[config.mk]
export PLATFORM = ihp-sg13g2
export DESIGN_NAME = k423_if_fetch_flat
export DESIGN_NICKNAME = d
export VERILOG_FILES = /design/src/rtl/k423_if_fetch_pkg.sv /design/src/rtl/k423_if_fetch_if.sv /design/src/rtl/k423_sync_fifo.sv /design/src/rtl/k423_if_fetch.sv /design/src/flat_wrapper.sv
export VERILOG_INCLUDE_DIRS = /design/src /design/src/rtl
export SDC_FILE = /design/constraint.sdc
export NUM_CORES = 1
export LEC_CHECK = 0
export BUFFER_PORTS_ARGS = -buffer_cell sg13g2_buf_2
export CAP_MARGIN = 5
export CORE_MARGIN = 20
export CORE_UTILIZATION = 57
export DETAILED_ROUTE_END_ITERATION = 10
export PLACE_DENSITY = 0.85
export SETUP_SLACK_MARGIN = 0.5
export SLEW_MARGIN = 20
export SYNTH_ARGS = -nofsm -noshare
export SYNTH_HDL_FRONTEND = slang
export SYNTH_SLANG_ARGS = --single-unit
[constraint.sdc]
create_clock -name clk_i -period 1.9 [get_ports clk_i]
set_input_delay 0.38 -clock clk_i [delete_from_list [all_inputs] [get_ports clk_i]]
set_output_delay 0.38 -clock clk_i [all_outputs]
set_load 0.05 [all_outputs]
[src/rtl/k423_defines.svh]
// k423 core-wide width defaults shared by the fetch slice.
`ifndef K423_DEFINES_SVH
`define K423_DEFINES_SVH
`define CORE_ADDR_W 32
`define CORE_DATA_W 32
`endif

[src/rtl/k423_if_fetch_pkg.sv]
// k423 fetch package: drain FSM states, queue entry layout,
// and the misalignment helper.
`include "k423_defines.svh"
package k423_if_fetch_pkg;

    typedef enum logic {
        RUN,
        DRAIN
    } k423_fetch_st_e;

    typedef struct packed {
        logic [`CORE_ADDR_W-1:0] pc;
        logic [`CORE_DATA_W-1:0] inst;
        logic                    misalign;
    } k423_entry_t;

    function automatic logic k423_misaligned(input logic [1:0] lsb);
        return lsb != 2'b00;
    endfunction

endpackage

[src/rtl/k423_if_fetch_if.sv]
// k423 fetch stage bundle: PC-gen handshake, imem request/response,
// ID handshake and pipeline control.
`include "k423_defines.svh"
interface k423_if_fetch_if #(
    parameter int ADDR_W = `CORE_ADDR_W,
    parameter int DATA_W = `CORE_DATA_W
);
    logic              pc_stage_vld_i;
    logic [ADDR_W-1:0] pc_i;
    logic              if_stage_rdy_o;
    logic              pcu_flush_if_i;
    logic              pcu_stall_if_i;
    logic              imem_req_vld_o;
    logic              imem_req_rdy_i;
    logic [ADDR_W-1:0] imem_req_addr_o;
    logic              imem_rsp_vld_i;
    logic [DATA_W-1:0] imem_rsp_data_i;
    logic              if_stage_vld_o;
    logic [ADDR_W-1:0] if_pc_o;
    logic [DATA_W-1:0] if_inst_o;
    logic              if_misalign_o;
    logic              id_stage_rdy_i;

    modport slave (
        input  pc_stage_vld_i, pc_i, pcu_flush_if_i, pcu_stall_if_i,
        input  imem_req_rdy_i, imem_rsp_vld_i, imem_rsp_data_i,
        input  id_stage_rdy_i,
        output if_stage_rdy_o, imem_req_vld_o, imem_req_addr_o,
        output if_stage_vld_o, if_pc_o, if_inst_o, if_misalign_o
    );

    modport master (
        output pc_stage_vld_i, pc_i, pcu_flush_if_i, pcu_stall_if_i,
        output imem_req_rdy_i, imem_rsp_vld_i, imem_rsp_data_i,
        output id_stage_rdy_i,
        input  if_stage_rdy_o, imem_req_vld_o, imem_req_addr_o,
        input  if_stage_vld_o, if_pc_o, if_inst_o, if_misalign_o
    );

endinterface

[src/rtl/k423_sync_fifo.sv]
// k423 synchronous FIFO: power-of-2 depth, sync clear, occupancy count.
// Callers guarantee no push on full without pop and no pop on empty.
module k423_sync_fifo #(
    parameter int W     = 8,
    parameter int DEPTH = 2
) (
    input  logic                       clk_i,
    input  logic                       rst_i,
    input  logic                       i_clr,
    input  logic                       i_push,
    input  logic [W-1:0]               i_din,
    input  logic                       i_pop,
    output logic [W-1:0]               o_dout,
    output logic [$clog2(DEPTH):0]     o_count
);
    localparam int PW = $clog2(DEPTH);
    localparam int CW = PW + 1;

    logic [W-1:0]  r_mem [DEPTH];
    logic [PW-1:0] r_wp;
    logic [PW-1:0] r_rp;
    logic [CW-1:0] r_cnt;

    always_ff @(posedge clk_i) begin
        if (i_push) begin
            r_mem[r_wp] <= i_din;
        end
    end

    always_ff @(posedge clk_i) begin
        if (rst_i || i_clr) begin
            r_wp  <= '0;
            r_rp  <= '0;
            r_cnt <= '0;
        end else begin
            if (i_push) begin
                r_wp <= r_wp + 1'b1;
            end
            if (i_pop) begin
                r_rp <= r_rp + 1'b1;
            end
            r_cnt <= r_cnt + CW'(i_push) - CW'(i_pop);
        end
    end

    assign o_dout  = r_mem[r_rp];
    assign o_count = r_cnt;

endmodule

[src/rtl/k423_if_fetch.sv]
// k423 IF stage: in-order imem fetch with PC tags, instruction queue
// to ID, flush drops responses still owed to discarded requests.
`include "k423_defines.svh"
module k423_if_fetch
    import k423_if_fetch_pkg::*;
#(
    parameter int ADDR_W = `CORE_ADDR_W,
    parameter int DATA_W = `CORE_DATA_W,
    parameter int QDEPTH = 2
) (
    input logic            clk_i,
    input logic            rst_i,
    k423_if_fetch_if.slave bus
);
    localparam int CW = $clog2(QDEPTH) + 1;
    localparam logic [CW:0] L_QDEPTH = (CW+1)'(QDEPTH);

    k423_fetch_st_e    r_st;
    logic [CW-1:0]     r_drop_cnt;
    logic              r_hold_vld;
    logic [ADDR_W-1:0] r_hold_pc;

    logic [CW-1:0]     w_out_cnt;
    logic [CW-1:0]     w_q_cnt;
    logic [CW-1:0]     w_out_nxt;
    logic [CW-1:0]     w_drop_nxt;
    logic              w_mis;
    logic              w_credit;
    logic              w_open;
    logic              w_issue;
    logic              w_req_acc;
    logic              w_mis_acc;
    logic              w_rsp_drop;
    logic              w_rsp_keep;
    logic              w_hold_go;
    logic              w_mis_direct;
    logic              w_q_push;
    logic              w_q_pop;
    logic              w_q_vld;
    logic [ADDR_W-1:0] w_tag;
    k423_entry_t       w_q_din;
    k423_entry_t       w_q_dout;

    // Every request in flight owns a queue slot; the hold register blocks
    assign w_mis    = k423_misaligned(bus.pc_i[1:0]);
    assign w_credit = !r_hold_vld &&
                      (({1'b0, w_out_cnt} + {1'b0, w_q_cnt}) < L_QDEPTH);
    assign w_open   = w_credit && !bus.pcu_stall_if_i &&
                      !bus.pcu_flush_if_i;

    assign w_issue   = bus.pc_stage_vld_i && w_open && !w_mis;
    assign w_req_acc = w_issue && bus.imem_req_rdy_i;
    assign w_mis_acc = bus.pc_stage_vld_i && w_open && w_mis;

    assign bus.imem_req_vld_o  = w_issue;
    assign bus.imem_req_addr_o = {bus.pc_i[ADDR_W-1:2], 2'b00};
    assign bus.if_stage_rdy_o  = w_open &&
                                 (w_mis || bus.imem_req_rdy_i);

    assign w_rsp_drop   = bus.imem_rsp_vld_i && (r_st == DRAIN);
    assign w_rsp_keep   = bus.imem_rsp_vld_i && (r_st == RUN);
    assign w_hold_go    = r_hold_vld && (w_out_cnt == '0);
    assign w_mis_direct = w_mis_acc && (w_out_cnt == '0);

    assign w_q_push = w_rsp_keep || w_hold_go || w_mis_direct;
    assign w_q_vld  = (w_q_cnt != '0);
    assign w_q_pop  = w_q_vld && bus.id_stage_rdy_i &&
                      !bus.pcu_flush_if_i;

    always_comb begin
        w_q_din          = '0;
        w_q_din.misalign = 1'b1;
        if (w_rsp_keep) begin
            w_q_din.pc       = w_tag;
            w_q_din.inst     = bus.imem_rsp_data_i;
            w_q_din.misalign = 1'b0;
        end else if (w_hold_go) begin
            w_q_din.pc = r_hold_pc;
        end else begin
            w_q_din.pc = bus.pc_i;
        end
    end

    // Flush counts this cycle's response before reloading the drop count
    assign w_out_nxt  = w_out_cnt - CW'(bus.imem_rsp_vld_i);
    assign w_drop_nxt = bus.pcu_flush_if_i ? w_out_nxt :
                        r_drop_cnt - CW'(w_rsp_drop);

    always_ff @(posedge clk_i) begin
        if (rst_i) begin
            r_st       <= RUN;
            r_drop_cnt <= '0;
            r_hold_vld <= 1'b0;
            r_hold_pc  <= '0;
        end else begin
            r_drop_cnt <= w_drop_nxt;
            unique case (r_st)
                RUN:   if (w_drop_nxt != '0) r_st <= DRAIN;
                DRAIN: if (w_drop_nxt == '0) r_st <= RUN;
            endcase
            if (bus.pcu_flush_if_i || w_hold_go) begin
                r_hold_vld <= 1'b0;
            end else if (w_mis_acc && !w_mis_direct) begin
                r_hold_vld <= 1'b1;
                r_hold_pc  <= bus.pc_i;
            end
        end
    end

    k423_sync_fifo #(
        .W     (ADDR_W),
        .DEPTH (QDEPTH)
    ) u_tag (
        .clk_i   (clk_i),
        .rst_i   (rst_i),
        .i_clr   (1'b0),
        .i_push  (w_req_acc),
        .i_din   (bus.pc_i),
        .i_pop   (bus.imem_rsp_vld_i),
        .o_dout  (w_tag),
        .o_count (w_out_cnt)
    );

    k423_sync_fifo #(
        .W     ($bits(k423_entry_t)),
        .DEPTH (QDEPTH)
    ) u_iq (
        .clk_i   (clk_i),
        .rst_i   (rst_i),
        .i_clr   (bus.pcu_flush_if_i),
        .i_push  (w_q_push),
        .i_din   (w_q_din),
        .i_pop   (w_q_pop),
        .o_dout  (w_q_dout),
        .o_count (w_q_cnt)
    );

    assign bus.if_stage_vld_o = w_q_vld;
    assign bus.if_pc_o        = w_q_dout.pc;
    assign bus.if_inst_o      = w_q_dout.inst;
    assign bus.if_misalign_o  = w_q_vld && w_q_dout.misalign;

endmodule

[src/flat_wrapper.sv]
// flat-port wrapper written by rule: the top's interface ports become plain ports
module k423_if_fetch_flat import k423_if_fetch_pkg::*;
#(
    parameter int ADDR_W = `CORE_ADDR_W,
    parameter int DATA_W = `CORE_DATA_W,
    parameter int QDEPTH = 2
)
  (clk_i, rst_i, bus_pc_stage_vld_i, bus_pc_i, bus_pcu_flush_if_i, bus_pcu_stall_if_i, bus_imem_req_rdy_i, bus_imem_rsp_vld_i, bus_imem_rsp_data_i, bus_id_stage_rdy_i, bus_if_stage_rdy_o, bus_imem_req_vld_o, bus_imem_req_addr_o, bus_if_stage_vld_o, bus_if_pc_o, bus_if_inst_o, bus_if_misalign_o);
  k423_if_fetch_if #(.ADDR_W(ADDR_W), .DATA_W(DATA_W)) bus_i ();
  input logic clk_i;
  input logic rst_i;
  input wire logic [$bits(bus_i.pc_stage_vld_i)-1:0] bus_pc_stage_vld_i;
  input wire logic [$bits(bus_i.pc_i)-1:0] bus_pc_i;
  input wire logic [$bits(bus_i.pcu_flush_if_i)-1:0] bus_pcu_flush_if_i;
  input wire logic [$bits(bus_i.pcu_stall_if_i)-1:0] bus_pcu_stall_if_i;
  input wire logic [$bits(bus_i.imem_req_rdy_i)-1:0] bus_imem_req_rdy_i;
  input wire logic [$bits(bus_i.imem_rsp_vld_i)-1:0] bus_imem_rsp_vld_i;
  input wire logic [$bits(bus_i.imem_rsp_data_i)-1:0] bus_imem_rsp_data_i;
  input wire logic [$bits(bus_i.id_stage_rdy_i)-1:0] bus_id_stage_rdy_i;
  output wire logic [$bits(bus_i.if_stage_rdy_o)-1:0] bus_if_stage_rdy_o;
  output wire logic [$bits(bus_i.imem_req_vld_o)-1:0] bus_imem_req_vld_o;
  output wire logic [$bits(bus_i.imem_req_addr_o)-1:0] bus_imem_req_addr_o;
  output wire logic [$bits(bus_i.if_stage_vld_o)-1:0] bus_if_stage_vld_o;
  output wire logic [$bits(bus_i.if_pc_o)-1:0] bus_if_pc_o;
  output wire logic [$bits(bus_i.if_inst_o)-1:0] bus_if_inst_o;
  output wire logic [$bits(bus_i.if_misalign_o)-1:0] bus_if_misalign_o;
  assign bus_i.pc_stage_vld_i = bus_pc_stage_vld_i;
  assign bus_i.pc_i = bus_pc_i;
  assign bus_i.pcu_flush_if_i = bus_pcu_flush_if_i;
  assign bus_i.pcu_stall_if_i = bus_pcu_stall_if_i;
  assign bus_i.imem_req_rdy_i = bus_imem_req_rdy_i;
  assign bus_i.imem_rsp_vld_i = bus_imem_rsp_vld_i;
  assign bus_i.imem_rsp_data_i = bus_imem_rsp_data_i;
  assign bus_i.id_stage_rdy_i = bus_id_stage_rdy_i;
  assign bus_if_stage_rdy_o = bus_i.if_stage_rdy_o;
  assign bus_imem_req_vld_o = bus_i.imem_req_vld_o;
  assign bus_imem_req_addr_o = bus_i.imem_req_addr_o;
  assign bus_if_stage_vld_o = bus_i.if_stage_vld_o;
  assign bus_if_pc_o = bus_i.if_pc_o;
  assign bus_if_inst_o = bus_i.if_inst_o;
  assign bus_if_misalign_o = bus_i.if_misalign_o;
  k423_if_fetch #(.ADDR_W(ADDR_W), .DATA_W(DATA_W), .QDEPTH(QDEPTH)) u_core (.clk_i(clk_i), .rst_i(rst_i), .bus(bus_i));
endmodule
==> run_results.csv, run 1 <==
group,metric,value,unit
status,status,"finished clean",
synthesis,synth_cells,1114,
grt,grtUsageTotal,9.941,%
cells_and_area,multiInputGateArea,0.008112,sq mm
setup_path,cp-start-kind,"input pin",
floorplanning,core,0.03629,sq mm
grt,grt_max_degree,9,
power,ir_drop,10.97,mV
floorplanning,num_rows,50,
cells_and_area,layout.cells.non_filler,1624,
cts,cts.sinks,240,
synthesis,syn_area_per_cell,18.91,sq um
sta,fin_skew,0.007219,ns
power,power.density,559.7,mW/mm^2
sta,slew_viol_final,0,
setup_path,crit_chain,"buf_2 -> or4_1 -> buf_1 -> nor4_2 -> o21ai_1 -> buf_2 -> buf_8 -> buf_16 -> buf_16 -> buf_8 -> nand2_2 -> o21ai_1",
cells_and_area,seq_area,0.01177,sq mm
cts,cts_tree,"done",
drt,dr.first_iter.drc_count,604,
sta,hold_viol,0,
grt,grt-ovfl-total,0,
setup_path,worst-setup-path-type,"in -> reg",
synthesis,ys_types,32,
floorplanning,nWellTaps,0,
cells_and_area,fillerInstances,1149,
synthesis,yosys_warnings,1,
cts,cts_made_buffers,39,
sta,fmax,646.5,MHz
cts,insertion_delay,0.29,ns
sta,fin_setup_tns,0,ns
floorplanning,dieArea,0.05393,sq mm
power,p_leak,754.4,nW
synthesis,synth_top_area_share,55.82,%
floorplanning,die_h,232.2,um
setup_path,worstPathRequired,2.05,ns
cts,cts_root_buf,"buf_8",
setup_path,crit_fanout,8,
sta,worst_slew_pin_slew,0.2521,ns
cells_and_area,num-nets-final,1696,
cts,cts_buffer_depth,3,
placed_design,port_buffers,169,
synthesis,yosysMostFrequentCell,"nand2_1",
setup_path,endpoint_kind,"flop",
drt,drc_errors,0,
grt,grt_pass1_wl,63660,um
floorplanning,start_util,58.05,%
sta,drv_fanout,0,
grt,grt_pass1_vias,9289,
power,total_power,16.43,mW
placed_design,dp_cells,1541,
cells_and_area,antennaDiodeCount,0,
setup_path,critPathArrivalTime,1.70,ns
drt,wl,50340,um
synthesis,synth_area_leaders,"dfrbpq_1 (56%), mux2_1 (14%), nand2_1 (9.1%), o21ai_1 (7.1%), buf_8 (3.1%)",
grt,antenna_found_initial,0,
cells_and_area,area_growth,39.41,%
cts,clkSlewWorstSetupHoldPaths,0.03,ns
synthesis,ys.flop_type,"dfrbpq_1",
cells_and_area,fin_util,80.92,%
setup_path,reg2reg_slack,0.37,ns
placed_design,dp_hpwl,31310,um
drt,ant_nets,0,
synthesis,syn_area,0.02106,sq mm
sta,fin_crit_sh,81.41,%
drt,viasPerCell,5.872,
cells_and_area,drive_above_1_share,24.38,%
synthesis,ys_ff_latch,240,
min_path,min_path_type,"in -> reg",
drt,post_drt_wl_per_cell,31.00,um
floorplanning,ios,172,
placed_design,gp_congestion,0.5566,
setup_path,worst_path_max_delay_cell,"or4_1",
sta,hold_slack,0.2487,ns
setup_path,r2r_cells,11,
flow_run,max_cap_violations,0,
min_path,min_path_cells,2,
drt,first_pass_iters,4,
setup_path,slowest_delay,0.26,ns
synthesis,yosys-top-cells-count,"nand2_1 (263), dfrbpq_1 (240), o21ai_1 (166)",
floorplanning,die_w,232.2,um
sta,setup_viol,0,
drt,num_vias,9536,
cts,cts.htree.levels,3,
synthesis,ys_seq_area_share,55.82,%
cts,holdBufCountCts,0,
sta,rsz0062_at_grt,"true",
synthesis,synth_top_cell_by_area,"dfrbpq_1",
sta,min_period,1.547,ns
sta,relSlewSlack,89.95,%
power by group:
| part | total (mW) | internal, mW | switching, mW |
|---|---|---|---|
| clock network | 4.32 | 2.79 | 1.53 |
| registers | 8.69 | 8.26 | 0.433 |
| logic | 3.42 | 1.51 | 1.91 |
| total | 16.4 | 12.6 | 3.88 |
critical path, delay by kind of cell:
family | cells | cell delay (ns)
buffers and inverters | 7 | 0.63
AND/OR/NAND/NOR | 3 | 0.47
AO/OA/AOI/OAI | 2 | 0.20
per-layer routing:
metal | GRT usage, % | vias up | wire length [um]
Metal1 | - | 4705 | -
Metal2 | 24.46 | 4516 | 27460
Metal3 | 16.10 | 313 | 20770
Metal4 | 0.1049 | 2 | 2109
Metal5 | 0 | - | 0
cell families after synthesis:
group | Yosys count | synth area share (%)
AOI/OAI and AO/OA | 207 | 8.976
xor gates and xnor gates | 7 | 0.4824
buffers and inverters | 121 | 6.728
DFF | 240 | 55.82
muxes | 162 | 13.95
other | 2 | 0.06891
and+or+nand+nor | 375 | 13.97
final cells by class:
cell class                 count  area share (%)
clock buffer                  41           5.666
inverter                       4         0.07415
sequential                   240           40.08
tie                          242           5.981
multi-input combinational    751           27.63
timing repair buffer         346           20.58
registers in the layout, summed over array words and instances (netlist names), 2 cells and up, named ones only:
| name | count |
|---|---|
| u_core.u_iq.o_count | 2 |
| u_core.u_tag.r_mem | 64 |
| u_core.u_iq.r_mem | 130 |
| u_core.u_tag.o_count | 2 |
| u_core.r_drop_cnt | 2 |
| u_core.r_hold_pc | 32 |
cells in the final DEF, fill, tap and decap left out, types with 2 or more instances in the layout:
cell type,Yosys,routed
nor3_1,2,2
buf_1,64,70
buf_8,28,77
nand2b_1,38,38
a21oi_1,38,37
mux2_2,0,4
tiehi,1,240
buf_4,8,42
nor2_2,2,2
or2_1,5,4
nor2b_1,6,6
nor2_1,17,17
dfrbpq_2,0,6
nand2_2,0,61
inv_1,4,4
nand2_1,263,202
a21o_1,2,2
tielo,1,2
mux2_1,162,158
xnor2_1,5,5
o21ai_1,166,166
buf_16,0,82
dfrbpq_1,240,234
buf_2,17,116
nand3_1,32,32
xor2_1,2,2
per-stage QoR:
stage | setup slack (ns) | area [sq um]
final | 0.3532 | 29360
after global routing | 0.2744 | 29360
after CTS | 0.3608 | 26860
after detailed placement | 0.1136 | 24190
after global placement | 0.1463 | 24190
after floorplan | 0.4262 | 23080
worst paths after layout:
path	from	endpoint
worst min register to register	u_core.u_tag.r_mem[1][1]$_DFFE_PP_	u_core.u_tag.r_mem[1][1]$_DFFE_PP_
worst max register to register	u_core.r_hold_vld$_SDFFE_PP0P_	u_core.u_iq.r_mem[0][40]$_DFFE_PP_
worst max-delay path	bus_pcu_flush_if_i	u_core.u_iq.r_mem[0][40]$_DFFE_PP_
worst min-delay path	rst_i	u_core.r_drop_cnt[0]$_SDFF_PP0_
repair_timing:
| action | in CTS | in global routing |
|---|---|---|
| resized for setup | 131 | 232 |
| setup endpoints to repair | 239 | 238 |
| pin swaps | 9 | 52 |
| setup buffers | 14 | 28 |
| gates cloned | 0 | 0 |
No activity file was read; power rests on OpenSTA's default activity.
==> run 2: changes to the inputs <==
- clock period: 1.9 -> 1.5 ns (I/O delays scaled with it)
==> run 2 against run 1 <==
Against the previous run: cell area rose by 4.2%; clock-buffer cell count unchanged; clock power increased by 28%; sequential power grew 28%; core utilization up 3.4 points; critical path depth decreased by 3; hold slack worse by 0.044 ns; wire length rose by 13%; register-to-register slack worse by 0.36 ns; clock skew increased by 0.0023 ns; total power up 30%; first-iteration DRC count grew 46%.
==> run_results.csv, run 2 (synthesis gave the netlist of run 1 again) <==
group,metric,value,unit
status,status,"finished clean",
sta,slew_viol_final,0,
grt,grt_pass1_wl,72300,um
power,p_seq_share,51.9,%
placed_design,port_buffers,169,
drt,ant_nets,0,
setup_path,critPathArrivalTime,1.64,ns
cells_and_area,antennaDiodeCount,0,
cts,cts_root_buf,"buf_8",
grt,grt-ovfl-total,0,
drt,dr_wl_metal3,21980,um
power,power.density,701.2,mW/mm^2
sta,rsz0062_at_grt,"true",
drt,first_pass_iters,5,
drt,drc_errors,0,
setup_path,cp-start-kind,"flop",
floorplanning,nWellTaps,0,
sta,worst_slew_pin_slew,0.2616,ns
drt,wl,57070,um
sta,drv_fanout,0,
cts,insertion_delay,0.30,ns
power,power.switching,5.258,mW
cts,cts_buffer_depth,3,
sta,fin_skew,0.009475,ns
setup_path,worst-setup-path-type,"reg -> reg",
cts,cts_tree,"done",
power,intPower,16.19,mW
sta,fin_crit_sh,99.01,%
placed_design,gp_congestion,0.5362,
drt,num_vias,10391,
cells_and_area,largest_reg_flops,130,
setup_path,crit_fanout,7,
sta,fmax,673.4,MHz
cts,clkSlewWorstSetupHoldPaths,0.03,ns
grt,grt_max_degree,9,
cells_and_area,regMostFlops,"u_core.u_iq.r_mem",
cts,cts.sinks,240,
placed_design,dp_hpwl,31530,um
floorplanning,die_h,232.2,um
sta,hold_viol,0,
setup_path,crit_chain,"or4_1 -> nor4_2 -> buf_1 -> o21ai_1 -> buf_2 -> buf_8 -> buf_16 -> buf_16 -> o21ai_1",
cts,cts.htree.levels,3,
floorplanning,num_rows,50,
sta,fin_setup_tns,0,ns
power,swShare,24.52,%
cts,cts_made_buffers,39,
power,p_leak,733.7,nW
cells_and_area,drive_above_1_share,33.98,%
grt,grtUsageTotal,11.44,%
setup_path,slowest_delay,0.23,ns
cells_and_area,num-nets-final,1723,
setup_path,worstPathRequired,1.65,ns
setup_path,worst_path_max_delay_cell,"or4_1",
cells_and_area,area_growth,45.21,%
floorplanning,core,0.03629,sq mm
grt,grt_pass1_vias,9799,
cells_and_area,top_regs,"u_core.u_iq.r_mem x130, u_core.u_tag.r_mem x64, u_core.r_hold_pc x32",
power,ir_drop,14.40,mV
cells_and_area,layout_common_cells,"tiehi (240), dfrbpq_1 (234), o21ai_1 (166)",
min_path,min_path_type,"in -> reg",
floorplanning,die_w,232.2,um
grt,antenna_found_initial,0,
floorplanning,dieArea,0.05393,sq mm
power,power_frac_clock,25.8,%
cells_and_area,fin_util,84.29,%
floorplanning,start_util,58.05,%
drt,wl_metal2,31110,um
setup_path,reg2reg_slack,0.01,ns
drt,wl_metal4,3860,um
sta,setup_viol,0,
flow_run,max_cap_violations,0,
floorplanning,ios,172,
drt,viasPerCell,6.294,
drt,dr.first_iter.drc_count,881,
power,pwr-share-comb,22.3,%
sta,relSlewSlack,89.57,%
setup_path,endpoint_kind,"flop",
cells_and_area,final_common_cell,"tiehi",
sta,min_period,1.485,ns
drt,post_drt_wl_per_cell,34.57,um
-- run 2: through the flow --
stage / instances / power, mW / hold WS (ns) / area [sq um] / setup slack (ns)
after floorplan: 1354 / 13.51 / 0.2553 / 24090 / 0.1062
after global placement: 1546 / 14.26 / 0.2675 / 25170 / 0.01763
after detailed placement: 1547 / 14.42 / 0.2749 / 25180 / -0.1257
after CTS: 1630 / 20.58 / 0.1834 / 29470 / 0.1264
after global routing: 1651 / 21.94 / 0.1867 / 30590 / -0.07467
final: 1651 / 21.45 / 0.2051 / 30590 / 0.01489
-- run 2: timing repair --
action	CTS	global route
resized for setup	283	88
setup endpoints to repair	300	301
setup buffers	42	21
hold buffers	0	0
pin swaps	25	33
-- run 2: layout make-up --
class                      count  area, sq um
sequential                   240        11770
multi-input combinational    751         8566
timing repair buffer         373         6809
fill                         963         5703
tie                          242         1756
clock buffer                  41         1664
inverter                       4        21.77
-- run 2: worst max-delay path, delay by kind of cell, from the launching register on --
kind / cells / cell delay (ns)
buffers and inverters: 5 / 0.48
AND/OR/NAND/NOR: 2 / 0.42
AO/OA/AOI/OAI: 2 / 0.22
flip-flops: 1 / 0.19
-- run 2: worst paths after layout --
kind	start	to	cells past startpoint
hold reg to reg	u_core.u_tag.r_mem[1][1]$_DFFE_PP_	u_core.u_tag.r_mem[1][1]$_DFFE_PP_	1
hold / removal	bus_pc_i[29]	u_core.r_hold_pc[29]$_SDFFE_PP0P_	3
setup / recovery	u_core.u_iq.o_count[1]$_SDFF_PP0_	u_core.u_iq.r_mem[1][6]$_DFFE_PP_	9
setup reg to reg	u_core.u_iq.o_count[1]$_SDFF_PP0_	u_core.u_iq.r_mem[1][6]$_DFFE_PP_	9
-- run 2: power by group through the flow --
stage / Combinational [mW] / Clock (mW) / Sequential (mW)
global placement: 3.28 / 0 / 11.0
global route: 5.02 / 5.72 / 11.2
finish: 4.79 / 5.53 / 11.1
CTS: 4.21 / 5.38 / 11.0
floorplan: 2.64 / 0 / 10.9
detailed placement: 3.38 / 0 / 11.0
-- run 2: routing by layer --
metal	up-vias	global-route usage, %	part of all wire (%)
Metal5	-	0	0.21
Metal4	13	0.2097	6.8
Metal3	548	16.84	39
Metal2	5065	30.24	55
Metal1	4765	-	-
==> run 3: changes to the inputs <==
- ABC_AREA: unset -> 1
- CORE_UTILIZATION: 57 -> 58
- PLACE_DENSITY: 0.85 -> 0.86
- REMOVE_ABC_BUFFERS: unset -> 1
==> run 3 against run 2 <==
Against the previous run: final cell count grew 10%; core utilization rose by 5.4 points; via count up 16%; combinational power fell by 15%; global-route usage rose by 0.88 points; sequential power shrank 4%; clock power rose by 0.7%; flip-flop and latch count is the same; largest cell class unchanged; highest routed layer unchanged.
==> run_results.csv, run 3 <==
group,metric,value,unit
synthesis,synth_cells,1255,
grt,grtUsageTotal,12.33,%
cells_and_area,drive_above_1_share,28.36,%
cells_and_area,layout.cells.non_filler,1816,
power,power.switching,4.880,mW
cts,clkSlewWorstSetupHoldPaths,0.03,ns
sta,worst_slew_pin_slew,0.3327,ns
cts,cts.sinks,240,
flow_run,max_cap_violations,0,
synthesis,syn_area,0.02130,sq mm
sta,drv_fanout,0,
setup_path,crit_fanout,7,
setup_path,crit_chain,"nor2_2 -> buf_1 -> inv_2 -> nor2_2 -> buf_8 -> buf_1 -> a21oi_1 -> o21ai_1 -> nand2_1 -> o21ai_1",
cells_and_area,fin_util,89.71,%
floorplanning,core,0.03538,sq mm
drt,num_vias,12050,
grt,grt_util_metal4,0.6478,%
cells_and_area,num-nets-final,1888,
sta,fmax,675.9,MHz
synthesis,ys_types,28,
synthesis,yosysMostFrequentCell,"nand2_1",
sta,final.setup.worst_slack,0.02039,ns
floorplanning,num_rows,49,
placed_design,port_buffers,169,
power,p_leak,633.3,nW
sta,fin_setup_tns,0,ns
cells_and_area,area_growth,49.04,%
sta,fin_skew,0.01279,ns
sta,fin_crit_sh,98.64,%
synthesis,yosys_warnings,1,
setup_path,critPathArrivalTime,1.63,ns
cts,insertion_delay,0.30,ns
placed_design,dp_hpwl,31130,um
setup_path,slowest_delay,0.20,ns
sta,setup_viol,0,
placed_design,gp_congestion,0.5876,
synthesis,ys_seq_area_share,55.20,%
placed_design,dpl_cell_area,0.02436,sq mm
grt,grt-ovfl-total,0,
synthesis,ys_ff_latch,240,
cts,cts_made_buffers,39,
drt,drc_errors,0,
setup_path,cp-start-kind,"flop",
cells_and_area,antennaDiodeCount,0,
floorplanning,ios,172,
cts,cts_tree,"done",
power,pwr-share-comb,20.1,%
drt,post_drt_wl_per_cell,35.81,um
drt,viasPerCell,6.635,
drt,wl,65020,um
power,swShare,23.94,%
sta,rsz0062_at_grt,"true",
cells_and_area,layout_common_cells,"o21ai_1 (255), nand2_1 (252), tiehi (240)",
cells_and_area,fillerInstances,800,
grt,busiest_layer,"Metal2",
sta,min_period,1.480,ns
status,status,"finished clean",
power,ir_drop,9.971,mV
sta,slew_viol_final,0,
cells_and_area,top_regs,"u_core.u_iq.r_mem x130, u_core.u_tag.r_mem x64, u_core.r_hold_pc x32",
power,p_seq_share,52.6,%
placed_design,dp_slack,-0.07344,ns
power,intPower,15.51,mW
setup_path,worstPathRequired,1.65,ns
grt,grt_pass1_vias,10459,
grt,use_metal3,17.01,%
grt,grtUsagemetal2,33.57,%
setup_path,worst_path_max_delay_cell,"dfrbpq_2",
cts,cts_root_buf,"buf_8",
sta,hold_viol,0,
floorplanning,nWellTaps,0,
setup_path,endpoint_kind,"flop",
synthesis,synth_area_leaders,"dfrbpq_1 (55%), nand2_1 (11%), o21ai_1 (11%), mux2_1 (5.5%), a21oi_1 (3.2%)",
setup_path,cpLargestDelayFamily,"buffers and inverters",
min_path,min_path_type,"in -> reg",
power,power.density,642.2,mW/mm^2
cells_and_area,seq_area,0.01177,sq mm
sta,relSlewSlack,86.73,%
grt,antenna_found_initial,0,
cts,cts_buffer_depth,3,
floorplanning,die_w,231.6,um
cts,cts.htree.levels,3,
setup_path,critPathBufInv,4,
synthesis,syn_area_per_cell,16.97,sq um
cells_and_area,multiInputGateArea,0.007742,sq mm
floorplanning,start_util,60.19,%
setup_path,worst-setup-path-type,"reg -> reg",
drt,first_pass_iters,5,
floorplanning,dieArea,0.05365,sq mm
power,total_power,20.39,mW
power,power_frac_clock,27.3,%
cells_and_area,regMostFlops,"u_core.u_iq.r_mem",
cells_and_area,largest_reg_flops,130,
grt,grt_pass1_wl,77720,um
synthesis,synth_top_cell_by_area,"dfrbpq_1",
sta,hold_slack,0.2153,ns
drt,ant_nets,0,
cells_and_area,final_common_cell,"o21ai_1",
placed_design,dp_cells,1697,
synthesis,ys.flop_type,"dfrbpq_1",
drt,dr.first_iter.drc_count,1236,
synthesis,synth_top_area_share,55.20,%
synthesis,yosys-top-cells-count,"nand2_1 (319), o21ai_1 (255), dfrbpq_1 (240)",
cells_and_area,final_cell_area,0.03174,sq mm
grt,grt_max_degree,9,
floorplanning,die_h,231.6,um
[run 3: changes by cell type after synthesis, moves of 5 or more]
cell and delta:
mux2_1 -98, o21ai_1 +89, inv_1 +81, nand2_1 +56
a21oi_1 +38, nand2b_1 -35, buf_16 +8, nand2_2 +7
nor2_1 +5, or2_1 -5
[run 3: cell type report]
cell class / instances / share of cell area, %
Sequential cell: 240 / 37.07
Timing Repair Buffer: 401 / 26.17
Multi-Input combinational cell: 805 / 24.39
Tie cell: 242 / 5.533
Clock buffer: 41 / 5.241
Inverter: 87 / 1.600
[run 3: cells by family after synthesis]
family | share of synthesized area, %
AO/OA/AOI/OAI | 14.20
XOR/XNOR | 0.3407
other | 0.06815
buffers and inverters | 10.31
multiplexers | 5.452
AND/OR/NAND/NOR | 14.43
flip-flops | 55.20
[run 3: worst register-to-register path, stage delays in order (launching register included)]
cell	delay, ns
dfrbpq_2	0.20
nor2_2	0.08
buf_1	0.09
inv_2	0.03
nor2_2	0.11
buf_8	0.14
buf_1	0.13
a21oi_1	0.11
o21ai_1	0.09
nand2_1	0.18
o21ai_1	0.16
[run 3: layer usage]
metal   vias to the layer above  wire length [um]  share of wire [%]
Metal3                      960             23630                 36
Metal4                       17              7120                 11
Metal1                     5185                 -                  -
Metal2                     5888             34200                 53
Metal5                        -                72               0.11
[run 3: power by group through the flow]
| stage | combinational, mW | sequential, mW | clock [mW] |
|---|---|---|---|
| floorplan | 1.80 | 10.5 | 0 |
| global placement | 2.60 | 10.6 | 0 |
| detailed placement | 2.69 | 10.6 | 0 |
| CTS | 3.47 | 10.6 | 5.41 |
| global route | 4.32 | 10.8 | 5.73 |
| finish | 4.09 | 10.7 | 5.57 |
[run 3: final timing paths]
| kind | cells after the start | startpoint | endpoint | slack (ns) |
|---|---|---|---|---|
| setup reg to reg | 10 | u_core.u_tag.o_count[0]$_SDFF_PP0_ | u_core.u_iq.r_mem[0][40]$_DFFE_PP_ | 0.02 |
| hold / removal | 3 | bus_imem_rsp_data_i[2] | u_core.u_iq.r_mem[0][3]$_DFFE_PP_ | 0.22 |
| hold reg to reg | 2 | u_core.r_hold_pc[24]$_SDFFE_PP0P_ | u_core.r_hold_pc[24]$_SDFFE_PP0P_ | 0.29 |
| setup / recovery | 10 | u_core.u_tag.o_count[0]$_SDFF_PP0_ | u_core.u_iq.r_mem[0][40]$_DFFE_PP_ | 0.02 |
[run 3: what timing repair did]
action / in CTS / in global routing
hold buffers: 0 / 0
pin swaps: 120 / 78
gates resized for setup: 387 / 180
endpoints found under the hold margin: 0 / 0
endpoints found under the setup margin: 301 / 301
setup buffers: 50 / 28
